File: src/rtl/mul_pkg.sv
// Shared definitions for the sequential multiplier: instruction encodings,
// FSM states and default iteration count.
package mul_pkg;

  localparam int MUL_ITERS = 16;

  typedef enum logic [1:0] {
    MT_MULI  = 2'd0,
    MT_MULR  = 2'd1,
    MT_MULSI = 2'd2,
    MT_MULSR = 2'd3
  } mul_type_e;

  typedef enum logic [1:0] {
    S_IDLE = 2'd0,
    S_ITER = 2'd1,
    S_SIGN = 2'd2,
    S_WB   = 2'd3
  } mul_state_e;

  function automatic logic is_signed_type(input logic [1:0] t);
    return (t == MT_MULSI) || (t == MT_MULSR);
  endfunction

endpackage

File: src/rtl/mul_sequencer_if.sv
// Decode/writeback bus between the pipeline and the multiply sequencer.
interface mul_sequencer_if
  import mul_pkg::*;
#(
  parameter int MUL_W = MUL_ITERS
);
  logic               mul_trigger;
  logic [1:0]         mul_type;
  logic [3:0]         dest_reg;
  logic [MUL_W-1:0]   op_a;
  logic [MUL_W-1:0]   op_b;
  logic               set_flags;
  logic               flush;
  logic               stall;
  logic               busy;
  logic               wr_en;
  logic [3:0]         wr_addr;
  logic [MUL_W-1:0]   wr_data;
  logic [2*MUL_W-1:0] product;
  logic               flag_we;
  logic               flag_z;
  logic               flag_n;

  modport master (
    output mul_trigger, mul_type, dest_reg, op_a, op_b, set_flags, flush,
    input  stall, busy, wr_en, wr_addr, wr_data, product, flag_we, flag_z, flag_n
  );

  modport slave (
    input  mul_trigger, mul_type, dest_reg, op_a, op_b, set_flags, flush,
    output stall, busy, wr_en, wr_addr, wr_data, product, flag_we, flag_z, flag_n
  );
endinterface

File: src/rtl/mul_shift_add_dp.sv
// Shift-add datapath: unsigned magnitude multiply, one partial product per
// step, with an optional two's-complement negate on the result.
module mul_shift_add_dp #(
  parameter int MUL_W = 16
) (
  input  logic               i_clk,
  input  logic               i_rst_n,
  input  logic               i_load,
  input  logic               i_step,
  input  logic               i_neg,
  input  logic [MUL_W-1:0]   i_a,
  input  logic [MUL_W-1:0]   i_b,
  output logic [2*MUL_W:0]   o_result
);
  localparam int AW = 2 * MUL_W + 1;

  logic [AW-1:0]      r_acc;
  logic [2*MUL_W-1:0] r_mcand;
  logic [MUL_W-1:0]   r_mplier;
  logic               r_neg;

  // Load operands on accept, then add the shifted multiplicand per multiplier bit
  always_ff @(posedge i_clk or negedge i_rst_n) begin
    if (!i_rst_n) begin
      r_acc    <= '0;
      r_mcand  <= '0;
      r_mplier <= '0;
      r_neg    <= 1'b0;
    end else if (i_load) begin
      r_acc    <= '0;
      r_mcand  <= {{MUL_W{1'b0}}, i_a};
      r_mplier <= i_b;
      r_neg    <= i_neg;
    end else if (i_step) begin
      if (r_mplier[0]) begin
        r_acc <= r_acc + {1'b0, r_mcand};
      end
      r_mcand  <= r_mcand << 1;
      r_mplier <= r_mplier >> 1;
    end
  end

  // Sign fix-up applied to the full-width accumulator
  always_comb begin
    o_result = r_neg ? (~r_acc + AW'(1)) : r_acc;
  end
endmodule

File: src/rtl/mul_sequencer.sv
// Multi-cycle multiply sequencer: accepts a multiply from decode, runs
// MUL_W shift-add steps, fixes the sign, then writes back for one cycle.
module mul_sequencer
  import mul_pkg::*;
#(
  parameter int MUL_W = MUL_ITERS
) (
  input  logic           clk,
  input  logic           rst,
  mul_sequencer_if.slave bus
);
  localparam logic [4:0] LAST_CNT = 5'(MUL_W - 1);

  mul_state_e         r_state;
  mul_state_e         w_next;
  logic [4:0]         r_cnt;
  logic [3:0]         r_dest;
  logic               r_set_flags;
  logic [2*MUL_W-1:0] r_product;
  logic               r_flag_z;
  logic               r_flag_n;

  logic               w_accept;
  logic               w_step;
  logic               w_commit;
  logic               w_signed;
  logic               w_neg;
  logic [MUL_W-1:0]   w_a_mag;
  logic [MUL_W-1:0]   w_b_mag;
  logic [2*MUL_W:0]   w_result;

  // Operand conditioning: signed types pass magnitudes plus a result-sign bit
  always_comb begin
    w_signed = is_signed_type(bus.mul_type);
    w_a_mag  = (w_signed && bus.op_a[MUL_W-1]) ? (~bus.op_a + MUL_W'(1)) : bus.op_a;
    w_b_mag  = (w_signed && bus.op_b[MUL_W-1]) ? (~bus.op_b + MUL_W'(1)) : bus.op_b;
    w_neg    = w_signed && (bus.op_a[MUL_W-1] ^ bus.op_b[MUL_W-1]);
  end

  mul_shift_add_dp #(.MUL_W(MUL_W)) u_dp (
    .i_clk    (clk),
    .i_rst_n  (rst),
    .i_load   (w_accept),
    .i_step   (w_step),
    .i_neg    (w_neg),
    .i_a      (w_a_mag),
    .i_b      (w_b_mag),
    .o_result (w_result)
  );

  // State register
  always_ff @(posedge clk or negedge rst) begin
    if (!rst) r_state <= S_IDLE;
    else      r_state <= w_next;
  end

  // Next-state and control strobes; flush aborts ITER/SIGN but not WB
  always_comb begin
    w_next   = r_state;
    w_accept = 1'b0;
    w_step   = 1'b0;
    w_commit = 1'b0;
    unique case (r_state)
      S_IDLE: begin
        if (bus.mul_trigger && !bus.flush) begin
          w_accept = 1'b1;
          w_next   = S_ITER;
        end
      end
      S_ITER: begin
        if (bus.flush) begin
          w_next = S_IDLE;
        end else begin
          w_step = 1'b1;
          if (r_cnt == LAST_CNT) w_next = S_SIGN;
        end
      end
      S_SIGN: begin
        if (bus.flush) begin
          w_next = S_IDLE;
        end else begin
          w_commit = 1'b1;
          w_next   = S_WB;
        end
      end
      S_WB:    w_next = S_IDLE;
      default: w_next = S_IDLE;
    endcase
  end

  // Iteration counter, latched request fields and the committed result
  always_ff @(posedge clk or negedge rst) begin
    if (!rst) begin
      r_cnt       <= '0;
      r_dest      <= '0;
      r_set_flags <= 1'b0;
      r_product   <= '0;
      r_flag_z    <= 1'b0;
      r_flag_n    <= 1'b0;
    end else begin
      if (w_accept) begin
        r_cnt       <= '0;
        r_dest      <= bus.dest_reg;
        r_set_flags <= bus.set_flags;
      end else if (w_step) begin
        r_cnt <= r_cnt + 5'd1;
      end
      if (w_commit) begin
        r_product <= w_result[2*MUL_W-1:0];
        r_flag_z  <= (w_result == '0);
        r_flag_n  <= w_result[2*MUL_W-1];
      end
    end
  end

  assign bus.busy    = (r_state != S_IDLE);
  assign bus.stall   = (r_state != S_IDLE) || bus.mul_trigger;
  assign bus.wr_en   = (r_state == S_WB);
  assign bus.flag_we = (r_state == S_WB) && r_set_flags;
  assign bus.wr_addr = r_dest;
  assign bus.wr_data = r_product[MUL_W-1:0];
  assign bus.product = r_product;
  assign bus.flag_z  = r_flag_z;
  assign bus.flag_n  = r_flag_n;
endmodule

File: src/flat_wrapper.sv
// flat-port wrapper written by rule: the top's interface ports become plain ports
module mul_sequencer_flat import mul_pkg::*;
#(
  parameter int MUL_W = MUL_ITERS
)
  (clk, rst, bus_mul_trigger, bus_mul_type, bus_dest_reg, bus_op_a, bus_op_b, bus_set_flags, bus_flush, bus_stall, bus_busy, bus_wr_en, bus_wr_addr, bus_wr_data, bus_product, bus_flag_we, bus_flag_z, bus_flag_n);
  mul_sequencer_if #(.MUL_W(MUL_W)) bus_i ();
  input  logic clk;
  input  logic rst;
  input wire logic [$bits(bus_i.mul_trigger)-1:0] bus_mul_trigger;
  input wire logic [$bits(bus_i.mul_type)-1:0] bus_mul_type;
  input wire logic [$bits(bus_i.dest_reg)-1:0] bus_dest_reg;
  input wire logic [$bits(bus_i.op_a)-1:0] bus_op_a;
  input wire logic [$bits(bus_i.op_b)-1:0] bus_op_b;
  input wire logic [$bits(bus_i.set_flags)-1:0] bus_set_flags;
  input wire logic [$bits(bus_i.flush)-1:0] bus_flush;
  output wire logic [$bits(bus_i.stall)-1:0] bus_stall;
  output wire logic [$bits(bus_i.busy)-1:0] bus_busy;
  output wire logic [$bits(bus_i.wr_en)-1:0] bus_wr_en;
  output wire logic [$bits(bus_i.wr_addr)-1:0] bus_wr_addr;
  output wire logic [$bits(bus_i.wr_data)-1:0] bus_wr_data;
  output wire logic [$bits(bus_i.product)-1:0] bus_product;
  output wire logic [$bits(bus_i.flag_we)-1:0] bus_flag_we;
  output wire logic [$bits(bus_i.flag_z)-1:0] bus_flag_z;
  output wire logic [$bits(bus_i.flag_n)-1:0] bus_flag_n;
  assign bus_i.mul_trigger = bus_mul_trigger;
  assign bus_i.mul_type = bus_mul_type;
  assign bus_i.dest_reg = bus_dest_reg;
  assign bus_i.op_a = bus_op_a;
  assign bus_i.op_b = bus_op_b;
  assign bus_i.set_flags = bus_set_flags;
  assign bus_i.flush = bus_flush;
  assign bus_stall = bus_i.stall;
  assign bus_busy = bus_i.busy;
  assign bus_wr_en = bus_i.wr_en;
  assign bus_wr_addr = bus_i.wr_addr;
  assign bus_wr_data = bus_i.wr_data;
  assign bus_product = bus_i.product;
  assign bus_flag_we = bus_i.flag_we;
  assign bus_flag_z = bus_i.flag_z;
  assign bus_flag_n = bus_i.flag_n;
  mul_sequencer #(.MUL_W(MUL_W)) u_core (.clk(clk), .rst(rst), .bus(bus_i));
endmodule
File: config.mk
export PLATFORM = asap7
export DESIGN_NAME = mul_sequencer_flat
export DESIGN_NICKNAME = d
export VERILOG_FILES = /design/src/rtl/mul_pkg.sv /design/src/rtl/mul_sequencer_if.sv /design/src/rtl/mul_shift_add_dp.sv /design/src/rtl/mul_sequencer.sv /design/src/flat_wrapper.sv
export SDC_FILE = /design/constraint.sdc
export NUM_CORES = 1
export LEC_CHECK = 0
export BUFFER_PORTS_ARGS = -buffer_cell BUFx2_ASAP7_75t_R
export CORE_MARGIN = 2.5
export CORE_UTILIZATION = 52
export CORNER = BC
export CTS_BUF_LIST = BUFx8_ASAP7_75t_R
export CTS_CLUSTER_DIAMETER = 5
export DETAILED_ROUTE_END_ITERATION = 7
export PLACE_DENSITY = 0.85
export SLEW_MARGIN = 30
export SYNTH_ARGS = -nofsm -noshare
export SYNTH_HDL_FRONTEND = slang
export SYNTH_HIERARCHICAL = 1
export SYNTH_MINIMUM_KEEP_SIZE = 0
export SYNTH_SLANG_ARGS = --single-unit
File: constraint.sdc
# times in ps, capacitances in fF
create_clock -name clk -period 450 [get_ports clk]
set_input_delay 67.5 -clock clk [delete_from_list [all_inputs] [get_ports clk]]
set_output_delay 67.5 -clock clk [all_outputs]
set_load 2 [all_outputs]
* Word-level counts from Yosys, hierarchy flattened
Cells that the tools add are included.
Cells by class: add/sub/neg operators 5, $mul 0, div/mod/pow operators 0, order comparisons 0, equal/unequal tests 8, shift operators 0, mux-type cells 22, bitwise logic cells 4, reductions and logical operators 15
Operator list (count):
- $mux W33 | 4
- $mux W16 | 4
- $mux W32 | 2
- $add A33 B1 Y33 const B | 1
- $add A33 B32 Y33 | 1
- $logic_not A33 Y1 | 1
- $not A33 Y33 | 1
- $add A16 B1 Y16 const B | 2
- $not A16 Y16 | 2
- $mux W5 | 2
- $eq A2 B2 Y1 const B | 4
- $mux W2 | 4
- $pmux W2 S4 | 1
- $reduce_bool A2 Y1 | 3
- $add A5 B1 Y5 const B | 1
- $eq A5 B4 Y1 const B | 1
- $logic_and A1 B1 Y1 | 5
- $mux W1 | 5
- $reduce_and A2 Y1 | 2
- $ne A3 B2 Y1 const B | 1
- $eq A2 B1 Y1 const B | 1
- $logic_not A2 Y1 | 1
- $logic_or A1 B1 Y1 | 2
- $ne A2 B1 Y1 const B | 1
- other kinds (2) | 2
Word-level totals: register bits after elaboration 128, bits in latches 0, memory bits (writable) 0, bits in read-only memories 0, input port bits 43, word-level logic and storage cells 65, memories 0

* Logic depth before layout (Yosys ltp)
Gate-level depths: netlist of the first run.
depth in word-level cells 6, gate-level depth with buffers 14

* By module
Netlist of the first run, hierarchy kept.
By module, submodules not included:
- mul_shift_add_dp | instances 1, cells each 852, area each 110.458 um^2
- mul_sequencer | instances 1, cells each 320, area each 42.865 um^2

* Worst setup path after synthesis of the first run
OpenSTA, ideal clock, no wires.
path type register -> register, start register u_core.u_dp.r_acc[1], end register u_core.r_flag_z (netlist: u_core/bus.flag_z), setup time 14.7 ps, arrival time 369.1 ps, path slack 66.2 ps, cell stages (with the launch flop) 14, buffers on the path 0, cells stage by stage DFFASRHQNx1 -> AND5x2 -> AND5x2 -> AND4x1 -> AND3x2 -> AND3x1 -> AND3x1 -> AO21x1 -> AND3x1 -> XOR2x2 -> OR4x1 -> OR5x1 -> NOR3x1 -> AO31x2
Between the ends: longest elaborated chain between the ends 4
Ends and longest elaborated chain:
- from (decl) | RTL line mul_shift_add_dp.sv:17 | logic [AW-1:0] r_acc;
- from (signal assigned) | RTL line mul_shift_add_dp.sv:36 | r_acc <= r_acc + {1'b0, r_mcand};
- $not A33 Y33 | RTL line mul_shift_add_dp.sv:45 | o_result = r_neg ? (~r_acc + AW'(1)) : r_acc;
- $add A33 B1 Y33 | RTL line mul_shift_add_dp.sv:45
- $mux W33 | RTL line mul_shift_add_dp.sv:45
- via u_core.w_result[32] | RTL line mul_sequencer.sv:30 | logic [2*MUL_W:0] w_result;
- $logic_not A33 Y1 | RTL line mul_sequencer.sv:110 | r_flag_z <= (w_result == '0);
- to (signal assigned) | RTL line mul_sequencer.sv:110
- to (decl) | RTL line mul_sequencer.sv:20 | logic r_flag_z;
The timed path passes the listed nets, and every way through them passes these cells. A chain may end at the register's enable or synchronous reset.

* Worst setup path in the final report of the first run
start register u_core.u_dp.r_acc[4], end register u_core.r_flag_z (netlist: u_core/bus.flag_z)
The elaborated chain is that of the path after synthesis.

==> results of run 1 <==
[metrics by stage]
step                      cell area [um2]  setup slack [ps]  power [mW]  hold WS [ps]  instances
after floorplan                     158.8             66.20       1.870         47.86       1297
after global routing                165.8             36.71       2.416         26.80       1453
final                               165.8             46.58       2.338         29.74       1453
after CTS                           165.8             46.43       2.336         27.41       1453
after detailed placement            161.6             50.14       1.965         51.45       1421
after global placement              161.6             54.42       1.943         50.62       1421
[cell usage in the layout, fill, tap and decap left out, types with 7 or more instances in the layout]
master / netlist / layout
DFFASRHQNx1: 127 / 127
TIEHIx1: 2 / 127
INVx1: 112 / 113
AO21x1: 109 / 109
BUFx2: 87 / 98
NAND2x1: 85 / 85
XNOR2x2: 71 / 71
NOR2x1: 68 / 68
OA211x2: 63 / 63
OA21x2: 55 / 55
AND3x1: 45 / 44
XOR2x2: 42 / 42
AND2x2: 35 / 35
OR3x1: 32 / 32
MAJx2: 31 / 31
OR2x2: 29 / 29
AOI21x1: 23 / 23
AND4x1: 19 / 19
OAI21x1: 19 / 19
BUFx8: 0 / 17
OR4x1: 16 / 16
XOR2x1: 15 / 15
BUFx3: 10 / 12
OR5x1: 7 / 7
[flip-flops by register name, indices dropped and copies added (netlist names), 2 cells and up]
| name | count |
|---|---|
| u_core/u_dp/r_mcand | 32 |
| u_core/u_dp/r_acc | 33 |
| u_core/bus.product | 32 |
| u_core/u_dp/r_mplier | 16 |
| u_core/r_state | 2 |
| u_core/bus.wr_addr | 4 |
| u_core/r_cnt | 5 |
[worst max-delay path by stage]
stage | start | end | cells after the start
finish | u_core/u_dp/r_acc[4] | u_core/bus.flag_z | 13
global route | u_core/u_dp/r_acc[4] | u_core/bus.flag_z | 13
CTS | u_core/u_dp/r_acc[4] | u_core/bus.flag_z | 13
detailed placement | u_core/u_dp/r_acc[4] | u_core/bus.flag_z | 13
global placement | u_core/u_dp/r_acc[4] | u_core/bus.flag_z | 13
floorplan | u_core/u_dp/r_acc[1] | u_core/bus.flag_z | 13
[per-layer routing]
layer	routed length, um	part of all wire [%]	vias up	track usage [%]
M1	-	-	4070	-
M4	372	12	49	2.633
M5	47	1.6	0	1.231
M7	0	0	-	0
M6	0	0	0	0
M3	1432	47	591	14.72
M2	1174	39	5934	17.77
[synthesized netlist by cell type (3+ instances only)]
| cell type | number | area share (%) |
|---|---|---|
| OA22x2 | 3 | 0.29 |
| BUFx6f | 12 | 1.1 |
| OR5x1 | 7 | 0.53 |
| OA21x2 | 55 | 3.7 |
| AO211x2 | 3 | 0.46 |
| OR4x2 | 6 | 0.46 |
| AND4x2 | 3 | 0.23 |
| BUFx4f | 3 | 0.23 |
| DFFASRHQNx1 | 127 | 31 |
| XNOR2x2 | 71 | 7.4 |
| AND2x2 | 35 | 2.0 |
| NOR2x1 | 68 | 3.9 |
| BUFx3 | 10 | 0.57 |
| AND5x1 | 3 | 0.23 |
| OAI21x1 | 19 | 1.4 |
| NAND2x1 | 85 | 4.8 |
| AOI211x1 | 4 | 0.46 |
| INVx1 | 112 | 3.2 |
| OR4x1 | 16 | 1.1 |
| OAI22x1 | 3 | 0.29 |
| OR3x1 | 32 | 1.8 |
| AND3x1 | 45 | 2.6 |
| AO31x2 | 3 | 0.46 |
| AND4x1 | 19 | 1.3 |
| NAND3x1 | 4 | 0.42 |
| AOI21x1 | 23 | 1.7 |
| OA211x2 | 63 | 4.8 |
| OR3x4 | 4 | 0.34 |
| BUFx2 | 87 | 4.1 |
| XOR2x1 | 15 | 1.7 |
| XOR2x2 | 42 | 4.4 |
| MAJx2 | 31 | 2.7 |
| AO221x1 | 3 | 0.29 |
| AO21x1 | 109 | 6.2 |
| OR2x2 | 29 | 1.7 |
[power breakdown]
group / internal [mW] / switching, mW / total, mW
logic: 0.706 / 0.557 / 1.26
clock network: 0.188 / 0.184 / 0.372
registers: 0.496 / 0.207 / 0.702
[cells by family (layout without fill, tap and decap cells)]
kind of cell,Yosys count,in the layout
other cells,2,127
xor+xnor,129,129
compound gates,295,295
fa+ha+maj,32,32
buf+inv,226,258
flops,127,127
simple gates,361,361
[layout make-up]
class | count | area [um2] | area share (%)
Clock buffer | 17 | 2.974 | 1.794
Clock inverter | 15 | 1.181 | 0.7123
Inverter | 113 | 4.972 | 2.999
Multi-Input combinational cell | 817 | 90.72 | 54.72
Sequential cell | 127 | 48.14 | 29.04
Tap cell | 124 | 3.616 | 2.181
Tie cell | 127 | 5.555 | 3.351
Timing Repair Buffer | 113 | 8.631 | 5.206
==> results.cfg, run 1 <==
[cts]
cts_sinks = 127
numCtsBuffers = 17
root_buffer = BUFx8
clk_latency_ps = 49
ctsHoldBuffers = 0
cts_tree = done
clkTransAtPathRegs_ps = 13
cts_max_level = 4
cts_setup_buffers = 0
cts_resized = 0
cts_max_path_buffers = 2

[finish]
fillers = 1468
area_growth_pct = 8.131
drive_gt1_share_pct = 37.70
layout.nets = 1360
utilization_pct = 57.86
antennaDiodeCount = 0

[logic_synthesis]
synth_cells = 1172
synth_comb_area_leader = simple AND/OR/NAND/NOR gates
syn-cell-area_um2 = 153.3
yosysUniqueCellTypes = 49
ys_warn_count = 34
synthArstFlopShare_pct = 100.0
ys.flop_type = DFFASRHQNx1
seq_area_frac_synth_pct = 31.40
synth_compound_gate_area_share_pct = 20.79
synth-adder-area-share_pct = 2.786
syn_area_per_cell_um2 = 0.1308
synth_xor_area_share_pct = 13.65
ys_ff_latch = 127
synth_simple_gate_area_share_pct = 21.94

[floorplanning]
die_w_um = 22.17
boundaryPins = 101
dieArea_um2 = 491.6
initial_utilization_pct = 53.51
die_h_um = 22.17
core-area_um2 = 286.6
placementRows = 62

[worst_setup_path]
crit_family = simple AND/OR/NAND/NOR gates
critPathRequiredTime_ps = 483
crit_slowest_cell = DFFASRHQNx1
cp_cell_sequence = AND5x2 > AND5x2 > AND4x1 > AND3x2 > AND3x1 > AND3x1 > AO21x1 > AND3x1 > XOR2x2 > OR4x1 > OR5x1 > NOR3x1 > AO31x2
reg2reg_depth = 13
ff2ff_setup_slack_ps = 47
crit_buf_inv = 0
r2r_start = u_core/u_dp/r_acc[4]
crit_fanout = 6
worstSetupStartpointType = flip-flop
r2r-end = u_core/bus.flag_z
path_class = reg -> reg
crit_path_end_kind = flip-flop
worstPathArrival_ps = 437
timing.critical_path.mode_cell = AND3x1
slowest_delay_ps = 62

[placed_design]
portBuffers = 99
place_congestion = 0.5692
hpwl_mm = 2.350

[sta]
min_period_ps = 403.4
fin_tns_setup_ps = 0
skew_ps = 4.107
setup_viol = 0
rsz0062_at_grt = no
worst_pin_slew_ps = 210.1
final_max_slew_viol_count = 0
hold_viol_final = 0
maxSlewHeadroom_pct = 34.34
fmax_mhz = 2479
min_period_over_period_pct = 89.65

[detailed_routing]
dr.pass1.iters = 4
drc = 0
drt_wl_total_mm = 3.027
drtIter0Drc = 224
routedWlPerCell_um = 2.083
vias = 10644
vias_per_cell = 7.326
postRouteAntennaNets = 0

[global_routing]
grt_first_pass_wirelength_mm = 4.883
grt_pass1_vias = 9831
grt_max_degree = 97
overflow = 0
grt_util_all_layers_pct = 7.480

[power]
ir_worst_vdd_mv = 4.005
powerDensity_nw_per_um2 = 14100
power_leakage_nw = 97.40

[hold_path]
hold_class = in -> async

[run_status]
status = finished clean

[flow_run]
cap_violations = 0
No activity file was read; power rests on OpenSTA's default activity.
==> run 2: changes to the inputs <==
==> constraint.sdc (replaced) <==
# times in ps, capacitances in fF
create_clock -name clk -period 510 [get_ports clk]
set_input_delay 76.5 -clock clk [delete_from_list [all_inputs] [get_ports clk]]
set_output_delay 76.5 -clock clk [all_outputs]
set_load 2 [all_outputs]
==> run 2 against run 1 <==
Net effect: non-clock buffer count down 4; via count down 0.15%; cell area up 0.51%; power down 11%; global-route usage down 0.23 points; combinational power down 13%; worst setup slack better by 50 ps; worst hold slack better by 5.5 ps; first-iteration DRC count up 1.3%; largest cell class unchanged.
==> results.cfg, run 2 (synthesis gave the netlist of run 1 again) <==
[sta]
min_period_ps = 413.0
final_max_slew_viol_count = 0
skew_ps = 4.381
holdWs_ps = 35.28
fin_ws_ps = 97.01
hold_viol_final = 0
min_period_over_period_pct = 80.98
setup_viol = 0
fin_tns_setup_ps = 0
worst_pin_slew_ps = 179.8
rsz0062_at_grt = no
maxSlewHeadroom_pct = 43.83
fmax_mhz = 2421

[worst_setup_path]
cp_cell_sequence = AND5x2 > AND5x2 > AND4x1 > AND3x2 > AND3x1 > AND3x1 > AO21x1 > AND3x1 > XOR2x2 > OR4x1 > OR5x1 > NOR3x1 > AO31x2
crit_path_end_kind = flip-flop
worstPathArrival_ps = 447
r2r_start = u_core/u_dp/r_acc[2]
timing.critical_path.mode_cell = AND3x1
path_class = reg -> reg
crit_buf_inv = 0
reg2reg_depth = 13
critPathRequiredTime_ps = 544
r2r-end = u_core/bus.flag_z
crit_slowest_cell = DFFASRHQNx1
worstSetupStartpointType = flip-flop
ff2ff_setup_slack_ps = 97
crit_cells = 13
crit_family = simple AND/OR/NAND/NOR gates
crit_fanout = 10
slowest_delay_ps = 68

[placed_design]
hpwl_mm = 2.291
place_congestion = 0.5759
portBuffers = 99
post-place-ws_ps = 102.0
dp.cells = 1413

[cts]
cts_sinks = 127
cts_tree = done
root_buffer = BUFx8
cts_resized = 0
ctsHoldBuffers = 0
cts_setup_buffers = 0
cts_max_path_buffers = 2
clk_latency_ps = 49
numCtsBuffers = 17
cts_max_level = 4
clkTransAtPathRegs_ps = 13

[floorplanning]
boundaryPins = 101
die_w_um = 22.17
die_h_um = 22.17
placementRows = 62
core-area_um2 = 286.6
initial_utilization_pct = 53.51
dieArea_um2 = 491.6

[detailed_routing]
drtIter0Drc = 227
vias_per_cell = 7.335
drc = 0
drt_wl_total_mm = 3.017
postRouteAntennaNets = 0
routedWlPerCell_um = 2.082
vias = 10628
dr.pass1.iters = 4

[power]
ir_worst_vdd_mv = 3.140
power_leakage_nw = 98.12
powerDensity_nw_per_um2 = 12440

[finish]
antennaDiodeCount = 0
utilization_pct = 58.15
layout.nets = 1356
largest_register = u_core/u_dp/r_acc
largest_reg_flops = 33
area_growth_pct = 8.682
final_cell_mix = 127 x DFFASRHQNx1, 127 x TIEHIx1, 112 x INVx1
drive_gt1_share_pct = 37.58
fillers = 1452
instances_no_fill = 1449

[flow_run]
cap_violations = 0

[hold_path]
hold_class = in -> async

[global_routing]
grt_max_degree = 89
use_m4_pct = 2.267
grtUsagem2_pct = 17.65
grt_util_all_layers_pct = 7.252
overflow = 0
grt_pass1_vias = 9397
m3_usage_pct = 14.13
busiest_layer = M2
grt_first_pass_wirelength_mm = 4.737

[run_status]
status = finished clean
run 2: layout make-up:
| cell class | instances | area (um2) | share of cell area (%) |
|---|---|---|---|
| multi-input combinational | 817 | 90.72 | 54.44 |
| tie | 127 | 5.555 | 3.334 |
| inverter | 113 | 4.972 | 2.984 |
| tap | 124 | 3.616 | 2.170 |
| sequential | 127 | 48.14 | 28.89 |
| timing repair buffer | 109 | 9.098 | 5.460 |
| clock buffer | 17 | 2.974 | 1.785 |
| clock inverter | 15 | 1.560 | 0.9362 |
run 2: where the power goes:
part           switching, mW  internal, mW
clock network          0.175         0.169
registers              0.198         0.437
logic                  0.474         0.620
total                  0.847          1.23
run 2: layer usage:
layer  part of all wire (%)  wire length, um  up-vias
M6                        0                0        0
M1                        -                -     4062
M4                       13              385       40
M3                       48             1439      663
M2                       38             1153     5863
M7                        0                0        -
M5                      1.3               39        0
run 2: metrics by stage:
stage / area (um2) / power, mW
final: 166.6 / 2.072
after CTS: 165.4 / 2.067
after global routing: 166.6 / 2.139
after floorplan: 158.8 / 1.650
after detailed placement: 160.8 / 1.725
after global placement: 160.8 / 1.707
run 2: how the worst max path moves through the flow:
stage                         start                end  slack [ps]
5_1_grt        u_core/u_dp/r_acc[2]  u_core/bus.flag_z          85
3_5_place_dp   u_core/u_dp/r_acc[2]  u_core/bus.flag_z         102
3_3_place_gp   u_core/u_dp/r_acc[2]  u_core/bus.flag_z         105
6_report       u_core/u_dp/r_acc[2]  u_core/bus.flag_z          97
2_1_floorplan  u_core/u_dp/r_acc[1]  u_core/bus.flag_z         126
4_1_cts        u_core/u_dp/r_acc[2]  u_core/bus.flag_z          97
==> run 3: changes to the inputs <==
--- a/config.mk
+++ b/config.mk
@@ -12,7 +12,7 @@
 export CTS_BUF_LIST = BUFx8_ASAP7_75t_R
 export CTS_CLUSTER_DIAMETER = 5
 export DETAILED_ROUTE_END_ITERATION = 7
-export PLACE_DENSITY = 0.85
+export PLACE_DENSITY = 0.88
 export SLEW_MARGIN = 30
 export SYNTH_ARGS = -nofsm -noshare
 export SYNTH_HDL_FRONTEND = slang
==> constraint.sdc (replaced) <==
# times in ps, capacitances in fF
create_clock -name clk -period 355 [get_ports clk]
set_input_delay 53.25 -clock clk [delete_from_list [all_inputs] [get_ports clk]]
set_output_delay 53.25 -clock clk [all_outputs]
set_load 2 [all_outputs]
==> run 3 against run 2 <==
Net effect: sequential cell count unchanged; count of clock-buffer cells in the layout unchanged; worst hold slack got worse by 20 ps; power increased by 47%; maximum frequency increased by 18%; core utilization increased by 0.65 points; critical endpoint unchanged; largest cell class unchanged; largest power group unchanged.
==> results.cfg, run 3 (synthesis gave the netlist of run 1 again) <==
[finish]
design_area_um2 = 168.5
layout.nets = 1384
largest_register = u_core/u_dp/r_acc
largest_reg_flops = 33
area_growth_pct = 9.899
drive_gt1_share_pct = 38.88
antennaDiodeCount = 0
final_cell_mix = 127 x DFFASRHQNx1, 127 x TIEHIx1, 112 x INVx1
utilization_pct = 58.80

[sta]
skew_ps = 3.670
hold_viol_final = 0
min_period_ps = 350.2
min_period_over_period_pct = 98.66
fin_tns_setup_ps = 0
worst_pin_slew_ps = 173.4
maxSlewHeadroom_pct = 45.82
final_max_slew_viol_count = 0
fmax_mhz = 2855
setup_viol = 0
rsz0062_at_grt = yes

[floorplanning]
die_h_um = 22.17
boundaryPins = 101
placementRows = 62
core-area_um2 = 286.6
dieArea_um2 = 491.6
initial_utilization_pct = 53.51
die_w_um = 22.17

[detailed_routing]
drc = 0
drtIter0Drc = 230
postRouteAntennaNets = 0
routedWlPerCell_um = 2.122
vias_per_cell = 7.406
dr.pass1.iters = 4
drt_wl_total_mm = 3.134
vias = 10939

[worst_setup_path]
slowest_delay_ps = 45
cp_cell_sequence = AND5x2 > AND5x2 > AND4x1 > AND3x4 > AND3x1 > AND4x2 > AND4x2 > NOR2x1 > XNOR2x1 > OR4x1 > OR3x1 > NOR3x1 > AO31x2
path_class = reg -> reg
worstSetupStartpointType = flip-flop
crit_slowest_cell = DFFASRHQNx1
crit_fanout = 4
reg2reg_depth = 13
crit_path_end_kind = flip-flop
worstPathArrival_ps = 385
critPathRequiredTime_ps = 389

[run_status]
status = finished clean

[cts]
ctsHoldBuffers = 0
cts_sinks = 127
clk_latency_ps = 49
numCtsBuffers = 17
cts_max_level = 4
clkTransAtPathRegs_ps = 14
root_buffer = BUFx8
cts_tree = done
cts_max_path_buffers = 2

[global_routing]
grt_util_all_layers_pct = 7.569
grt_first_pass_wirelength_mm = 4.916
grt_max_degree = 96
grt_pass1_vias = 9900
overflow = 0

[power]
powerDensity_nw_per_um2 = 18040
ir_worst_vdd_mv = 5.679
power_leakage_nw = 100.1
fin_total_pwr_mw = 3.039

[placed_design]
hpwl_mm = 2.414
portBuffers = 99
place_area_um2 = 163.7
place_congestion = 0.5594

[hold_path]
whs_path_depth = 2
hold_class = in -> reg

[flow_run]
cap_violations = 0
==> run 3: repair_timing <==
item                                   in CTS  in global routing
resized for setup                           0                  0
setup buffers                               0                  1
setup endpoints to repair                   0                  1
endpoints found under the hold margin       0                  0
==> run 3: final cells by class <==
cell class / instances / area [um2]
Clock inverter: 15 / 1.750
Sequential cell: 127 / 48.14
Clock buffer: 17 / 2.974
Inverter: 113 / 4.972
Tie cell: 127 / 5.555
Tap cell: 124 / 3.616
Fill cell: 1419 / 118.1
Timing Repair Buffer: 137 / 10.67
Multi-Input combinational cell: 817 / 90.82
==> run 3: metal layers <==
layer	track usage (%)	part of all wire [%]	routed length [um]
M2	18.13	39	1220
M3	14.81	47	1472
M4	2.506	13	400
M5	1.370	1.3	40
M6	0	0	0
M7	0	0	0
==> run 3: report_power, final <==
group | switching [mW] | leakage [nW] | internal [mW]
registers | 0.211 | 14.5 | 0.628
clock network | 0.251 | 3.59 | 0.243
logic | 0.774 | 81.9 | 0.933
total | 1.24 | 100 | 1.80
==> run 3: final timing paths <==
path	to	slack, ps	from
worst max-delay path	u_core/bus.flag_z	5	u_core/u_dp/r_acc[2]
worst min-delay path	u_core/r_state[1]	15	bus_flush
worst max register to register	u_core/bus.flag_z	5	u_core/u_dp/r_acc[2]
worst min register to register	u_core/u_dp/r_mplier[15]	52	u_core/u_dp/r_mplier[15]
max in group asynchronous	u_core/u_dp/r_mplier[12]	229	rst
min in group asynchronous	u_core/bus.product[9]	20	rst
==> run 3: metrics by stage <==
step,worst slack (ps),instances,hold WS [ps]
final,4.773,1477,14.84
after global routing,-3.989,1477,12.40
after CTS,3.218,1476,12.83
after detailed placement,7.210,1444,51.96
after global placement,9.682,1444,50.73
after floorplan,-8.765,1297,36.35
==> run 3: critical path: cells and delay by family, from the launching register on <==
| kind | cells | cell delay, ps |
|---|---|---|
| flip-flops | 1 | 45 |
| AND/OR/NAND/NOR | 11 | 254 |
| XOR/XNOR | 1 | 18 |
| AO/OA/AOI/OAI | 1 | 16 |
